## config.mk

```make
export PLATFORM = asap7
export DESIGN_NAME = hc595_driver
export DESIGN_NICKNAME = d
export VERILOG_FILES = /design/src/rtl/hc595_driver.sv
export SDC_FILE = /design/constraint.sdc
export NUM_CORES = 1
export LEC_CHECK = 0
export ABC_AREA = 0
export BUFFER_PORTS_ARGS = -buffer_cell BUFx2_ASAP7_75t_R
export CAP_MARGIN = 5
export CORE_MARGIN = 1.5
export CORE_UTILIZATION = 30
export CORNER = BC
export CTS_CLUSTER_DIAMETER = 5
export DETAILED_ROUTE_END_ITERATION = 10
export HOLD_SLACK_MARGIN = 3.0
export PLACE_DENSITY = 0.58
export RECOVER_POWER = 50
export SLEW_MARGIN = 20
export SYNTH_ARGS = -nofsm -noshare
export SYNTH_HDL_FRONTEND = slang
export SYNTH_SLANG_ARGS = --single-unit
```

## constraint.sdc

```tcl
# times in ps, capacitances in fF
create_clock -name clk -period 490 [get_ports clk]
set_clock_uncertainty 15 [all_clocks]
set_input_delay 24.5 -clock clk [delete_from_list [all_inputs] [get_ports clk]]
set_output_delay 24.5 -clock clk [all_outputs]
set_load 5 [all_outputs]
```

## src/rtl/hc595_driver.sv

```systemverilog
// hc595_driver: sequences si/sck/rck/sclr_n/g_n for one or more cascaded 74HC595s.
// A word accepted over req_valid/req_ready is shifted MSB first. A clear request pulses
// sclr_n and then latches the empty shift register into the storage register.
// Optional macro HC595_BLANK_EN: hold g_n high while an update is in progress.
module hc595_driver #(
  parameter int unsigned N_CHIPS = 1,
  parameter int unsigned DIV     = 4
) (
  input  logic                   clk,
  input  logic                   rst,
  input  logic                   req_valid,
  input  logic [8*N_CHIPS-1:0]   req_data,
  output logic                   req_ready,
  input  logic                   clr_req,
  input  logic                   oe_en,
  output logic                   done,
  output logic                   si,
  output logic                   sck,
  output logic                   rck,
  output logic                   sclr_n,
  output logic                   g_n
);

  localparam int unsigned Width = 8 * N_CHIPS;
  localparam int unsigned DivW  = $clog2(DIV + 1);
  localparam int unsigned BitW  = $clog2(Width + 1);
  localparam logic [DivW-1:0] DivLast = DivW'(DIV - 1);
  localparam logic [BitW-1:0] BitsAll = BitW'(Width);

  typedef enum logic [2:0] {StIdle, StClr, StShLo, StShHi, StLatch} state_e;

  state_e             state_q, state_d;
  logic [Width-1:0]   sh_q, sh_d;
  logic [DivW-1:0]    div_q, div_d;
  logic [BitW-1:0]    bit_q, bit_d;
  logic               phase_end;
  logic               done_d, si_d, sck_d, rck_d, sclr_n_d, g_n_d, req_ready_d;

  assign phase_end = (div_q == DivLast);

  // Next-state: phase sequencing, shift register and counters.
  always_comb begin
    state_d = state_q;
    sh_d    = sh_q;
    div_d   = div_q;
    bit_d   = bit_q;
    done_d  = 1'b0;
    unique case (state_q)
      StIdle: begin
        div_d = '0;
        // A clear outranks a write presented in the same cycle.
        if (clr_req) begin
          state_d = StClr;
        end else if (req_valid) begin
          sh_d    = req_data;
          bit_d   = '0;
          state_d = StShLo;
        end
      end
      StClr: begin
        if (phase_end) begin
          div_d   = '0;
          state_d = StLatch;
        end else begin
          div_d = div_q + 1'b1;
        end
      end
      StShLo: begin
        if (phase_end) begin
          div_d   = '0;
          state_d = StShHi;
        end else begin
          div_d = div_q + 1'b1;
        end
      end
      StShHi: begin
        if (phase_end) begin
          div_d   = '0;
          sh_d    = {sh_q[Width-2:0], 1'b0};
          bit_d   = bit_q + 1'b1;
          state_d = (bit_d == BitsAll) ? StLatch : StShLo;
        end else begin
          div_d = div_q + 1'b1;
        end
      end
      StLatch: begin
        if (phase_end) begin
          div_d   = '0;
          done_d  = 1'b1;
          state_d = StIdle;
        end else begin
          div_d = div_q + 1'b1;
        end
      end
      default: state_d = StIdle;
    endcase
  end

  // Pin values are decoded from the upcoming state so every output is a plain register.
  always_comb begin
    si_d        = si;
    sck_d       = 1'b0;
    rck_d       = 1'b0;
    sclr_n_d    = 1'b1;
    req_ready_d = (state_d == StIdle);
    unique case (state_d)
      StShLo:  si_d     = sh_d[Width-1];
      StShHi:  sck_d    = 1'b1;
      StClr:   sclr_n_d = 1'b0;
      StLatch: rck_d    = 1'b1;
      default: ;
    endcase
`ifdef HC595_BLANK_EN
    // Blank from the accept edge until one cycle after the return to idle.
    g_n_d = ((state_q != StIdle) || (state_d != StIdle)) ? 1'b1 : ~oe_en;
`else
    g_n_d = ~oe_en;
`endif
  end

  // State, datapath and output registers; reset aborts without an rck pulse.
  always_ff @(posedge clk or posedge rst) begin
    if (rst) begin
      state_q   <= StIdle;
      sh_q      <= '0;
      div_q     <= '0;
      bit_q     <= '0;
      done      <= 1'b0;
      si        <= 1'b0;
      sck       <= 1'b0;
      rck       <= 1'b0;
      sclr_n    <= 1'b1;
      g_n       <= 1'b1;
      req_ready <= 1'b1;
    end else begin
      state_q   <= state_d;
      sh_q      <= sh_d;
      div_q     <= div_d;
      bit_q     <= bit_d;
      done      <= done_d;
      si        <= si_d;
      sck       <= sck_d;
      rck       <= rck_d;
      sclr_n    <= sclr_n_d;
      g_n       <= g_n_d;
      req_ready <= req_ready_d;
    end
  end

endmodule

```

After elaboration in Yosys (flattened, before gate mapping)
Index checks and enable logic that the tools add are counted.
- output and inout bits: 7
- latch bits: 0
- bits in writable memories: 0
- memories: 0
- flip-flop bits (word level): 25
- word-level logic and storage cells: 57
- ROM bits: 0
- bits of input ports: 13
- add/subtract/negate cells: 2
- reductions and logical operators: 6
- bitwise operators: 1
- magnitude comparators: 0
- multiply operators: 0
- div/mod/pow operators: 0
- shifts and indexed selects: 0
- equality and inequality tests: 13
- multiplexer cells: 23
- operators by type and width (operator ; number):
    2-to-1 mux 3 bit ; 8
    2-to-1 mux 8 bit ; 3
    one-hot mux 8 bit (2 select lines) ; 1
    equality test 3 x 2 -> 1 bit (second input constant) ; 5
    one-hot mux 3 bit (5 select lines) ; 1
    2-to-1 mux 4 bit ; 3
    one-hot mux 4 bit (2 select lines) ; 1
    equality test 3 x 1 -> 1 bit (second input constant) ; 2
    equality test 3 bit (second input constant) ; 2
    zero test 3 bit ; 2
    inequality test 2 bit (second input constant) ; 3
    one-hot mux 3 bit (2 select lines) ; 1
    2-to-1 mux 1 bit ; 5
    adder 4 x 1 -> 4 bit (second input constant) ; 1
    equality test 4 bit (second input constant) ; 1
    AND reduction 4 bit ; 1
    nonzero test 2 bit ; 2
    OR reduction 4 bit ; 1
    adder 3 x 1 -> 3 bit (second input constant) ; 1
    inverter 1 bit ; 1

Logic depth before layout (Yosys ltp)
Gate-level depths: netlist of run 1.
- depth in word-level cells: 7
- depth in mapped cells: 6

Worst setup path after synthesis of run 1
OpenSTA, ideal clock, no wires.
- path type: reg2reg
- start point: reg div_q[0]
- end point: reg sh_q[1]
- data arrival time: 175.3 ps
- buffers on the path: 1
- cell stages (with the launch flop): 7
- period minus slack after synthesis: 196.0 ps
- slack: 294.0 ps
- data required time: 469.3 ps
- cell sequence: DFFASRHQNx1 NOR2x2 AND5x2 NOR2x2 BUFx6f AND2x2 AO221x2
- longest elaborated chain between the ends: 3
- RTL lines (what ; line ; text):
    start: declaration ; 34 ; logic [DivW-1:0] div_q, div_d;
    start signal: assignment ; 138 ; div_q <= div_d;
    equality test 3 x 2 -> 1 bit ; 39 ; assign phase_end = (div_q == DivLast);
    inequality test 2 bit (no source line) ; - ;
    AND reduction 4 bit (no source line) ; - ;
    end signal: assignment ; 125 ; sh_q <= '0;
    end signal: assignment ; 137 ; sh_q <= sh_d;
    end: declaration ; 33 ; logic [Width-1:0] sh_q, sh_d;
No other way between the ends.
A chain may end at the register's enable or synchronous reset.

Worst setup path after layout of run 1
- start point: reg state_q[1]
- end point: reg sh_q[6]
- longest elaborated chain between the ends: 3
- elaborated cells between the ends (all ways): 8
- classes of those cells: eq/ne (4); mux (1); reduce/logical (3)
- RTL lines (what ; line ; text):
    start: declaration ; 32 ; state_e state_q, state_d;
    start signal: assignment ; 124 ; state_q <= StIdle;
    start signal: assignment ; 136 ; state_q <= state_d;
    equality test 3 x 2 -> 1 bit / zero test 3 bit (equally long branches) ; 48 ; unique case (state_q)
    inequality test 2 bit (no source line) / nonzero test 2 bit (equally long branches) ; - ;
    AND reduction 4 bit (no source line) ; - ;
Several ways; a longest one is shown, not always the timed one.

==> impl_results.md, run 1 <==
- Outcome: complete, no violations
- GPL Wtd Cong: 0.525
- Final nets: 189
- Worst flop-to-flop path startpoint: state_q[1]
- Capturing point of the worst reg2reg path: sh_q[6]
- Power Dens Cells: 4190 nW/um2
- Tmin final: 207 ps
- Overall via count from detail_route: 1199
- Crit. End Element: register
- Final setup viols: 0
- Final period utilization: 42.2%
- Die width: 10.6 um
- Largest net degree at the start of global routing: 25
- N_diodes: 0
- RSZ-0062 raised after global routing: false
- Num CTS Buffers: 3
- Post-synthesis cell type count: 29
- Hold endpoint: sh_q[0]
- Final hold violations: 0
- Worst skew pair latency: 36 ps
- Number of vias per cell: 5.24
- Drt first-iter violations: 26
- CTS Hold Buffers Added: 18
- Dpl hpwl: 235 um
- Root buffer cell: BUFx2
- Most common cell in the netlist: INVx1
- Normalized max-slew margin: 52.1%
- Die ar.: 113 um2
- Routed WL per cell: 1.34 um
- H-tree levels: 1
- Routed Wire Length: 308 um
- Dpl cell area: 21.0 um2
- Top-area cell type share of the netlist area: 52.3%
- Number of global-route vias before repair: 1199
- Worst reg-to-reg path cell count: 5
- CP required: 509 ps
- Drt first pass iters: 4
- Largest stage delay on the critical path: 58 ps
- Setup crit start kind: register
- Post-synth top cells: 26 x INVx1, 24 x DFFASRHQNx1, 9 x AND2x2, 9 x AO21x1, 8 x AO221x2
- Floorplan core area: 55.1 um2
- Setup WS post-layout: 283 ps
- Setup TNS: 0 ps
- Reg2reg setup slack: 283 ps
- Clock Pin Slew Worst Setup and Hold Paths: 29 ps
- Max Cap Viol: 0
- Post-synthesis simple-gate area fraction: 19.1%
- Post-Place Worst Slack: 287 ps
- Crit path buffers/inverters: 0
- I/O Buffers: 19
- Post-synthesis xor/xnor area fraction: 0.923%
- Top area cells in the synthesized netlist: DFFASRHQNx1 52%, AO221x2 7.4%, INVx1 6.5%
- Ys async rst share: 100%
- Critical path's most frequent cell: AND2x2
- Total grt overflow: 0
- Post-route cell area: 22.6 um2
- Syn Inst Count: 115
- Crit Path Category: register to register
- Leading area contributor after synthesis: DFFASRHQNx1
- Register bit total from synthesis: 24
- LEAKAGE: 10.9 nW
- Crit-path leading delay family: simple AND/OR/NAND/NOR gates
- Clk sinks: 24
- Largest family of logic cells by synthesized area: simple AND/OR/NAND/NOR gates
- Hold Crit Depth: 3
- Sequential share of the synthesized area: 52.3%
- Post-route DRC: 0
- Synthesized area per cell: 0.151 um2
- Die H: 10.6 um
- GRT Total Usage: 3.49%
- Syn Std Cell Area: 17.4 um2
- Worst-path fanout max: 12
- # IOs: 20
- Post_cts resized: 0
- Final ANT Viol Nets: 0
- Synth warn: 1
- Top_reg_cell synth: DFFASRHQNx1
- Post-synthesis adder-cell area fraction: 0.755%
- Compound-gate portion of the synthesized area: 17.9%
- Hold Path Class: primary input to register
- Fmax: 4840 MHz
- P&R area growth vs syn: 30.1%
- Arrival time worst endpoint: 225 ps
- First-pass GRT wire length: 507 um
- Final slew viol count: 0
- Worst path slowest cell: DFFASRHQNx1
- Fin Hold WS: 7.65 ps
- CTS tree: done
- Row count: 27
- Maximum vdd drop: 0.00119 V
- Hold_sp: req_valid
- Starting Density: 31.5%
- Worst path cell trace: AND2x2, AND4x2, NOR2x2, AND2x2, AO221x2
- Clock buffer depth: 2
- Fraction of layout cells with a size suffix above 1: 40.6%
- Worst-margin pin slew: 153 ps
- Setup Fix Bufs, Post-CTS: 0
==> metal layers <==
metal / wire length (um) / GRT usage (%)
M2: 130 / 7.39
M6: 0 / 0
M7: 0 / 0
M5: 10 / 1.08
M3: 146 / 7.08
M4: 21 / 1.37
==> report_power, final <==
| group | leakage [nW] | switching (mW) | internal [mW] |
|---|---|---|---|
| Sequential | 2.57 | 0.0000437 | 0.0455 |
| Combinational | 8.00 | 0.00509 | 0.00427 |
| Clock | 0.283 | 0.0222 | 0.0176 |
| Total | 10.9 | 0.0274 | 0.0674 |
==> worst max-delay path by stage <==
| stage | end | startpoint | depth (start not counted) |
|---|---|---|---|
| final | sh_q[6] | state_q[1] | 5 |
| after global routing | sh_q[6] | div_q[0] | 5 |
| after CTS | sh_q[6] | state_q[0] | 5 |
| after detailed placement | sh_q[5] | state_q[0] | 5 |
| after global placement | sh_q[6] | state_q[0] | 5 |
| after floorplan | sh_q[1] | div_q[0] | 6 |
==> cells in the final DEF (no fill, tap or decap) <==
| master | synthesis | routed |
|---|---|---|
| AO22x1 | 1 | 1 |
| MAJx2 | 1 | 1 |
| AND4x1 | 1 | 1 |
| AO21x1 | 9 | 9 |
| OR3x1 | 2 | 2 |
| BUFx2 | 2 | 40 |
| AO221x2 | 8 | 8 |
| DFFASRHQNx1 | 24 | 24 |
| NOR2x2 | 2 | 2 |
| OAI21x1 | 1 | 1 |
| AOI21x1 | 1 | 1 |
| AND4x2 | 1 | 1 |
| OA21x2 | 2 | 2 |
| OR2x2 | 2 | 2 |
| INVx1 | 26 | 26 |
| NOR2x1 | 2 | 2 |
| BUFx8 | 0 | 1 |
| AO32x1 | 3 | 3 |
| XNOR2x2 | 1 | 1 |
| NAND2x1 | 3 | 3 |
| OA211x2 | 1 | 1 |
| AND2x2 | 9 | 10 |
| AND3x1 | 6 | 6 |
| TIEHIx1 | 1 | 24 |
| NOR3x1 | 1 | 1 |
| OR2x4 | 1 | 1 |
| AND5x2 | 1 | 1 |
==> through the flow <==
step           utilization (%)  power (mW)  std cells
5_1_grt                   41.0      0.0991        229
4_1_cts                   41.1      0.0965        229
3_3_place_gp              38.0      0.0533        207
3_5_place_dp              38.0      0.0533        207
6_report                  41.0      0.0947        229
2_1_floorplan                -      0.0505        138
==> kinds of logic after synthesis <==
| kind of cell | after synthesis |
|---|---|
| fa+ha+maj | 1 |
| other cells | 1 |
| simple gates | 32 |
| buf+inv | 30 |
| flops | 24 |
| compound gates | 26 |
| xor+xnor | 1 |
==> layout make-up <==
type	count	area, um2
fillers	293	32.5
flip-flops and latches	24	9.10
multi-input cells	60	6.66
repair buffers	37	2.70
well taps	54	1.57
inverters	26	1.14
tie cells	24	1.05
clock buffers	4	0.394
==> state kept, by name, indices dropped and copies added, names as in the netlist <==
name,flops
sck,1
div_q,3
rck,1
sh_q,8
g_n,1
bit_q,4
state_q,2
si,1
done,1
sclr_n,1
req_ready,1
==> worst reg2reg max path: stages, from the launching register on <==
cell and delay [ps]:
DFFASRHQNx1 58, AND2x2 25, AND4x2 38, NOR2x2 24
AND2x2 20, AO221x2 24
No activity file was read; power rests on OpenSTA's default activity.
==> run 2: changes to the inputs <==
==> constraint.sdc (replaced) <==
# times in ps, capacitances in fF
create_clock -name clk -period 210 [get_ports clk]
set_clock_uncertainty 15 [all_clocks]
set_input_delay 10.5 -clock clk [delete_from_list [all_inputs] [get_ports clk]]
set_output_delay 10.5 -clock clk [all_outputs]
set_load 5 [all_outputs]
==> impl_results.md, run 2 (same netlist as run 1, synthesis figures left out) <==
- P&R area growth vs syn: 41.1%
- Util after Layout: 44.5%
- Row count: 27
- Hold_sp: oe_en
- Die ar.: 113 um2
- Setup TNS: 0 ps
- CP startpoint: state_q[0]
- Starting Density: 31.5%
- Crit. End Element: register
- Worst path slowest cell: DFFASRHQNx1
- Final slew viol count: 0
- Root buffer cell: BUFx2
- LEAKAGE: 12.7 nW
- Number of vias per cell: 5.23
- Final ANT Viol Nets: 0
- Power Dens Cells: 9150 nW/um2
- # IOs: 20
- RSZ-0062 raised after global routing: false
- Total grt overflow: 0
- CP required: 230 ps
- Fmax: 4860 MHz
- Commonest non-fill, non-tap cell in the layout: BUFx2
- Clock Pin Slew Worst Setup and Hold Paths: 31 ps
- Max reg flops: 8
- Worst flop-to-flop path startpoint: state_q[0]
- Normalized max-slew margin: 84.1%
- Worst skew pair latency: 37 ps
- Final period utilization: 98.1%
- Tmin final: 206 ps
- Final setup viols: 0
- Dpl hpwl: 249 um
- Setup crit start kind: register
- Hold Crit Depth: 6
- Hold endpoint: g_n
- Fraction of layout cells with a size suffix above 1: 48.2%
- Commonest cells after routing, fill and taps aside: 58 x BUFx2, 25 x INVx1, 24 x DFFASRHQNx1, 24 x TIEHIx1
- Capturing point of the worst reg2reg path: sh_q[4]
- First-pass GRT wire length: 566 um
- Final nets: 213
- N_diodes: 0
- Post-route DRC: 0
- GPL Wtd Cong: 0.522
- Biggest regs: sh_q (8), bit_q (4), div_q (3)
- Floorplan core area: 55.1 um2
- Worst reg-to-reg path cell count: 6
- Placed Cells incl. Taps: 211
- CTS tree: done
- Drt first pass iters: 2
- Hold Path Class: primary input to register
- Largest net degree at the start of global routing: 14
- Tot Pwr: 224 uW
- Maximum vdd drop: 0.00296 V
- Non-filler cells, final: 253
- Clock buffer depth: 2
- Worst-margin pin slew: 50.9 ps
- Max Cap Viol: 0
- Arrival time worst endpoint: 226 ps
- Final hold violations: 0
- GRT Total Usage: 3.83%
- Crit Path Category: register to register
- Num CTS Buffers: 3
- Die H: 10.6 um
- H-tree levels: 1
- Routed Wire Length: 338 um
- Drt first-iter violations: 20
- Largest stage delay on the critical path: 58 ps
- Worst path cell trace: AND2x4, AND4x2, NOR2x2, AND2x2, AO221x2, BUFx2
- Reg2reg setup slack: 4 ps
- Number of global-route vias before repair: 1282
- Die width: 10.6 um
- Worst-path fanout max: 11
- Clk sinks: 24
- Fillers: 286
- Routed WL per cell: 1.34 um
- Outcome: complete, no violations
- Overall via count from detail_route: 1323
- I/O Buffers: 19
- Top reg by flops: sh_q
-- run 2: power breakdown --
part / internal, mW / total [mW] / leakage [nW] / switching [mW]
clock network: 0.0410 / 0.0926 / 0.283 / 0.0516
logic: 0.0128 / 0.0257 / 9.83 / 0.0129
registers: 0.106 / 0.106 / 2.57 / 0.0000990
-- run 2: metal layers --
metal  routed length, um  share of wire [%]  GRT usage, %  up-vias
M6                     0                  0             0        0
M1                     -                  -             -      524
M7                     0                  0             0        -
M3                   167                 49          7.74       69
M2                   136                 40          8.35      719
M4                    25                7.4          1.37       11
M5                     9                2.7          1.08        0
-- run 2: repair_timing --
action / CTS / global route
hold endpoints to repair: 26 / 0
hold buffers: 35 / 0
setup buffers: 0 / 3
resized for setup: 0 / 1
endpoints found under the setup margin: 0 / 5
-- run 2: through the flow --
step	setup slack (ps)	area [um2]	hold WS [ps]
6_report	4.04	24.5	4.72
5_1_grt	1.29	24.5	4.32
4_1_cts	3.35	24.3	3.40
3_5_place_dp	17.0	21.3	0.568
3_3_place_gp	19.4	21.3	0.382
2_1_floorplan	14.0	18.4	-11.0
-- run 2: worst max-delay path by stage --
stage / slack, ps / cells after the start / end
after global placement: 19 / 5 / bit_q[2]
after detailed placement: 17 / 5 / bit_q[2]
final: 4 / 6 / sh_q[4]
after global routing: 1 / 6 / sh_q[4]
after CTS: 3 / 6 / sh_q[3]
after floorplan: 14 / 6 / sh_q[2]
-- run 2: area by class of cell --
cell class	instances	area, um2	share of cell area [%]
flip-flops and latches	24	9.10	37.1
multi-input cells	60	6.72	27.4
repair buffers	61	4.53	18.5
well taps	54	1.57	6.42
inverters	26	1.15	4.70
tie cells	24	1.05	4.28
clock buffers	4	0.394	1.61
-- run 2: critical path: cells and delay by family, from the launching register on --
family | cells | cell delay, ps
and+or+nand+nor | 4 | 91
DFF | 1 | 58
AOI/OAI and AO/OA | 1 | 24
buffers and inverters | 1 | 13
==> run 3: changes to the inputs <==
--- a/config.mk
+++ b/config.mk
@@ -8,13 +8,15 @@
 export ABC_AREA = 0
 export BUFFER_PORTS_ARGS = -buffer_cell BUFx2_ASAP7_75t_R
 export CAP_MARGIN = 5
+export CELL_PAD_IN_SITES_DETAIL_PLACEMENT = 1
+export CELL_PAD_IN_SITES_GLOBAL_PLACEMENT = 1
 export CORE_MARGIN = 1.5
 export CORE_UTILIZATION = 30
 export CORNER = BC
 export CTS_CLUSTER_DIAMETER = 5
 export DETAILED_ROUTE_END_ITERATION = 10
 export HOLD_SLACK_MARGIN = 3.0
-export PLACE_DENSITY = 0.58
+export PLACE_DENSITY = 0.66
 export RECOVER_POWER = 50
 export SLEW_MARGIN = 20
 export SYNTH_ARGS = -nofsm -noshare
==> constraint.sdc (replaced) <==
# times in ps, capacitances in fF
create_clock -name clk -period 250 [get_ports clk]
set_clock_uncertainty 15 [all_clocks]
set_input_delay 12.5 -clock clk [delete_from_list [all_inputs] [get_ports clk]]
set_output_delay 12.5 -clock clk [all_outputs]
set_load 5 [all_outputs]
==> impl_results.md, run 3 (same netlist as run 1, synthesis figures left out) <==
- Dpl cell area: 21.1 um2
- Fin Hold WS: 7.19 ps
- Fmax: 4490 MHz
- Final ANT Viol Nets: 0
- Post-route cell area: 23.7 um2
- Floorplan core area: 55.1 um2
- Final period utilization: 89.0%
- Root buffer cell: BUFx2
- Clock buffer depth: 2
- Fraction of layout cells with a size suffix above 1: 45.3%
- Die H: 10.6 um
- Starting Density: 31.5%
- CP startpoint: state_q[0]
- Arrival time worst endpoint: 242 ps
- Worst path slowest cell: DFFASRHQNx1
- Worst-margin pin slew: 50.6 ps
- CP Depth: 6
- Biggest regs: sh_q (8), bit_q (4), div_q (3)
- Capturing point of the worst reg2reg path: sh_q[6]
- Normalized max-slew margin: 84.2%
- Final setup viols: 0
- GRT Total Usage: 4.04%
- Worst path cell trace: INVx1, AND5x2, NOR2x2, AND2x2, AO221x2, BUFx2
- Crit. End Element: register
- First-pass GRT wire length: 584 um
- Final nets: 205
- Clock Pin Slew Worst Setup and Hold Paths: 27 ps
- Worst reg-to-reg path cell count: 6
- Crit Path Category: register to register
- Post-route DRC: 0
- Fillers: 364
- Maximum vdd drop: 0.00168 V
- H-tree levels: 1
- CP endpoint: sh_q[6]
- P&R area growth vs syn: 36.2%
- Max Cap Viol: 0
- Clk sinks: 24
- CTS tree: done
- Final hold violations: 0
- Total grt overflow: 0
- CTS Hold Buffers Added: 32
- I/O Buffers: 19
- Max reg flops: 8
- LEAKAGE: 11.7 nW
- Post_cts resized: 0
- Hold Path Class: primary input to register
- Die ar.: 113 um2
- Routed WL per cell: 1.45 um
- Util after Layout: 42.9%
- Num CTS Buffers: 3
- # IOs: 20
- Setup crit start kind: register
- N_diodes: 0
- Dpl hpwl: 255 um
- Worst-path fanout max: 12
- Worst skew pair latency: 35 ps
- Commonest cells after routing, fill and taps aside: 56 x BUFx2, 26 x INVx1, 24 x DFFASRHQNx1, 24 x TIEHIx1
- Commonest non-fill, non-tap cell in the layout: BUFx2
- Setup TNS: 0 ps
- GPL Wtd Cong: 0.519
- Number of global-route vias before repair: 1270
- Overall via count from detail_route: 1275
- Die width: 10.6 um
- Crit path buffers/inverters: 2
- Outcome: complete, no violations
- Top reg by flops: sh_q
- Setup Fix Bufs, Post-CTS: 0
- Reg2reg setup slack: 27 ps
- Largest stage delay on the critical path: 56 ps
- RSZ-0062 raised after global routing: false
- CP required: 269 ps
- Final slew viol count: 0
- Drt first-iter violations: 31
- Tmin final: 223 ps
- Worst flop-to-flop path startpoint: state_q[0]
- Number of vias per cell: 5.23
- Row count: 27
- Crit-path leading delay family: simple AND/OR/NAND/NOR gates
- Power Dens Cells: 7130 nW/um2
- Routed Wire Length: 355 um
- Drt first pass iters: 4
- Largest net degree at the start of global routing: 14
-- run 3: changes by cell type in the layout (fill, tap and decap cells not counted), sizes merged --
cell  before  now
BUF       65   56
-- run 3: worst min-delay path by stage --
stage	start	to	slack, ps	cells after the start
2_1_floorplan	oe_en	g_n	-9	1
3_3_place_gp	oe_en	g_n	2	2
3_5_place_dp	oe_en	g_n	3	2
4_1_cts	clr_req	sclr_n	4	4
5_1_grt	req_valid	sclr_n	5	5
6_report	req_valid	sclr_n	7	5
-- run 3: stage by stage --
step	worst slack (ps)	total power [mW]	instances
2_1_floorplan	54.0	0.0989	138
3_3_place_gp	47.3	0.105	208
3_5_place_dp	44.6	0.105	208
4_1_cts	29.0	0.171	243
5_1_grt	22.8	0.177	244
6_report	27.4	0.169	244
-- run 3: power breakdown --
part	switching (mW)	leakage [nW]	internal, mW	total, mW
sequential	0.0000851	2.57	0.0891	0.0892
combinational	0.0110	8.96	0.0107	0.0217
clock	0.0413	0.130	0.0165	0.0578
-- run 3: worst register-to-register path, stage by stage, from the launching register on --
cell         delay [ps]
DFFASRHQNx1          56
INVx1                23
AND5x2               45
NOR2x2               24
AND2x2               21
AO221x2              24
BUFx2                14
-- run 3: area by class of cell --
type	instances	area [um2]	share of cell area, %
tap	54	1.57	6.65
timing repair buffer	53	3.86	16.3
inverter	26	1.14	4.81
sequential	24	9.10	38.4
clock buffer	3	0.219	0.924
multi-input combinational	60	6.72	28.4
tie	24	1.05	4.44
-- run 3: metal layers --
layer / wire length (um) / vias up / share of wire [%] / GRT usage [%]
M1: - / 507 / - / -
M2: 138 / 701 / 39 / 8.14
M3: 179 / 54 / 50 / 8.57
M4: 23 / 13 / 6.5 / 1.26
M5: 13 / 0 / 3.7 / 1.60
M6: 0 / 0 / 0 / 0
M7: 0 / - / 0 / 0
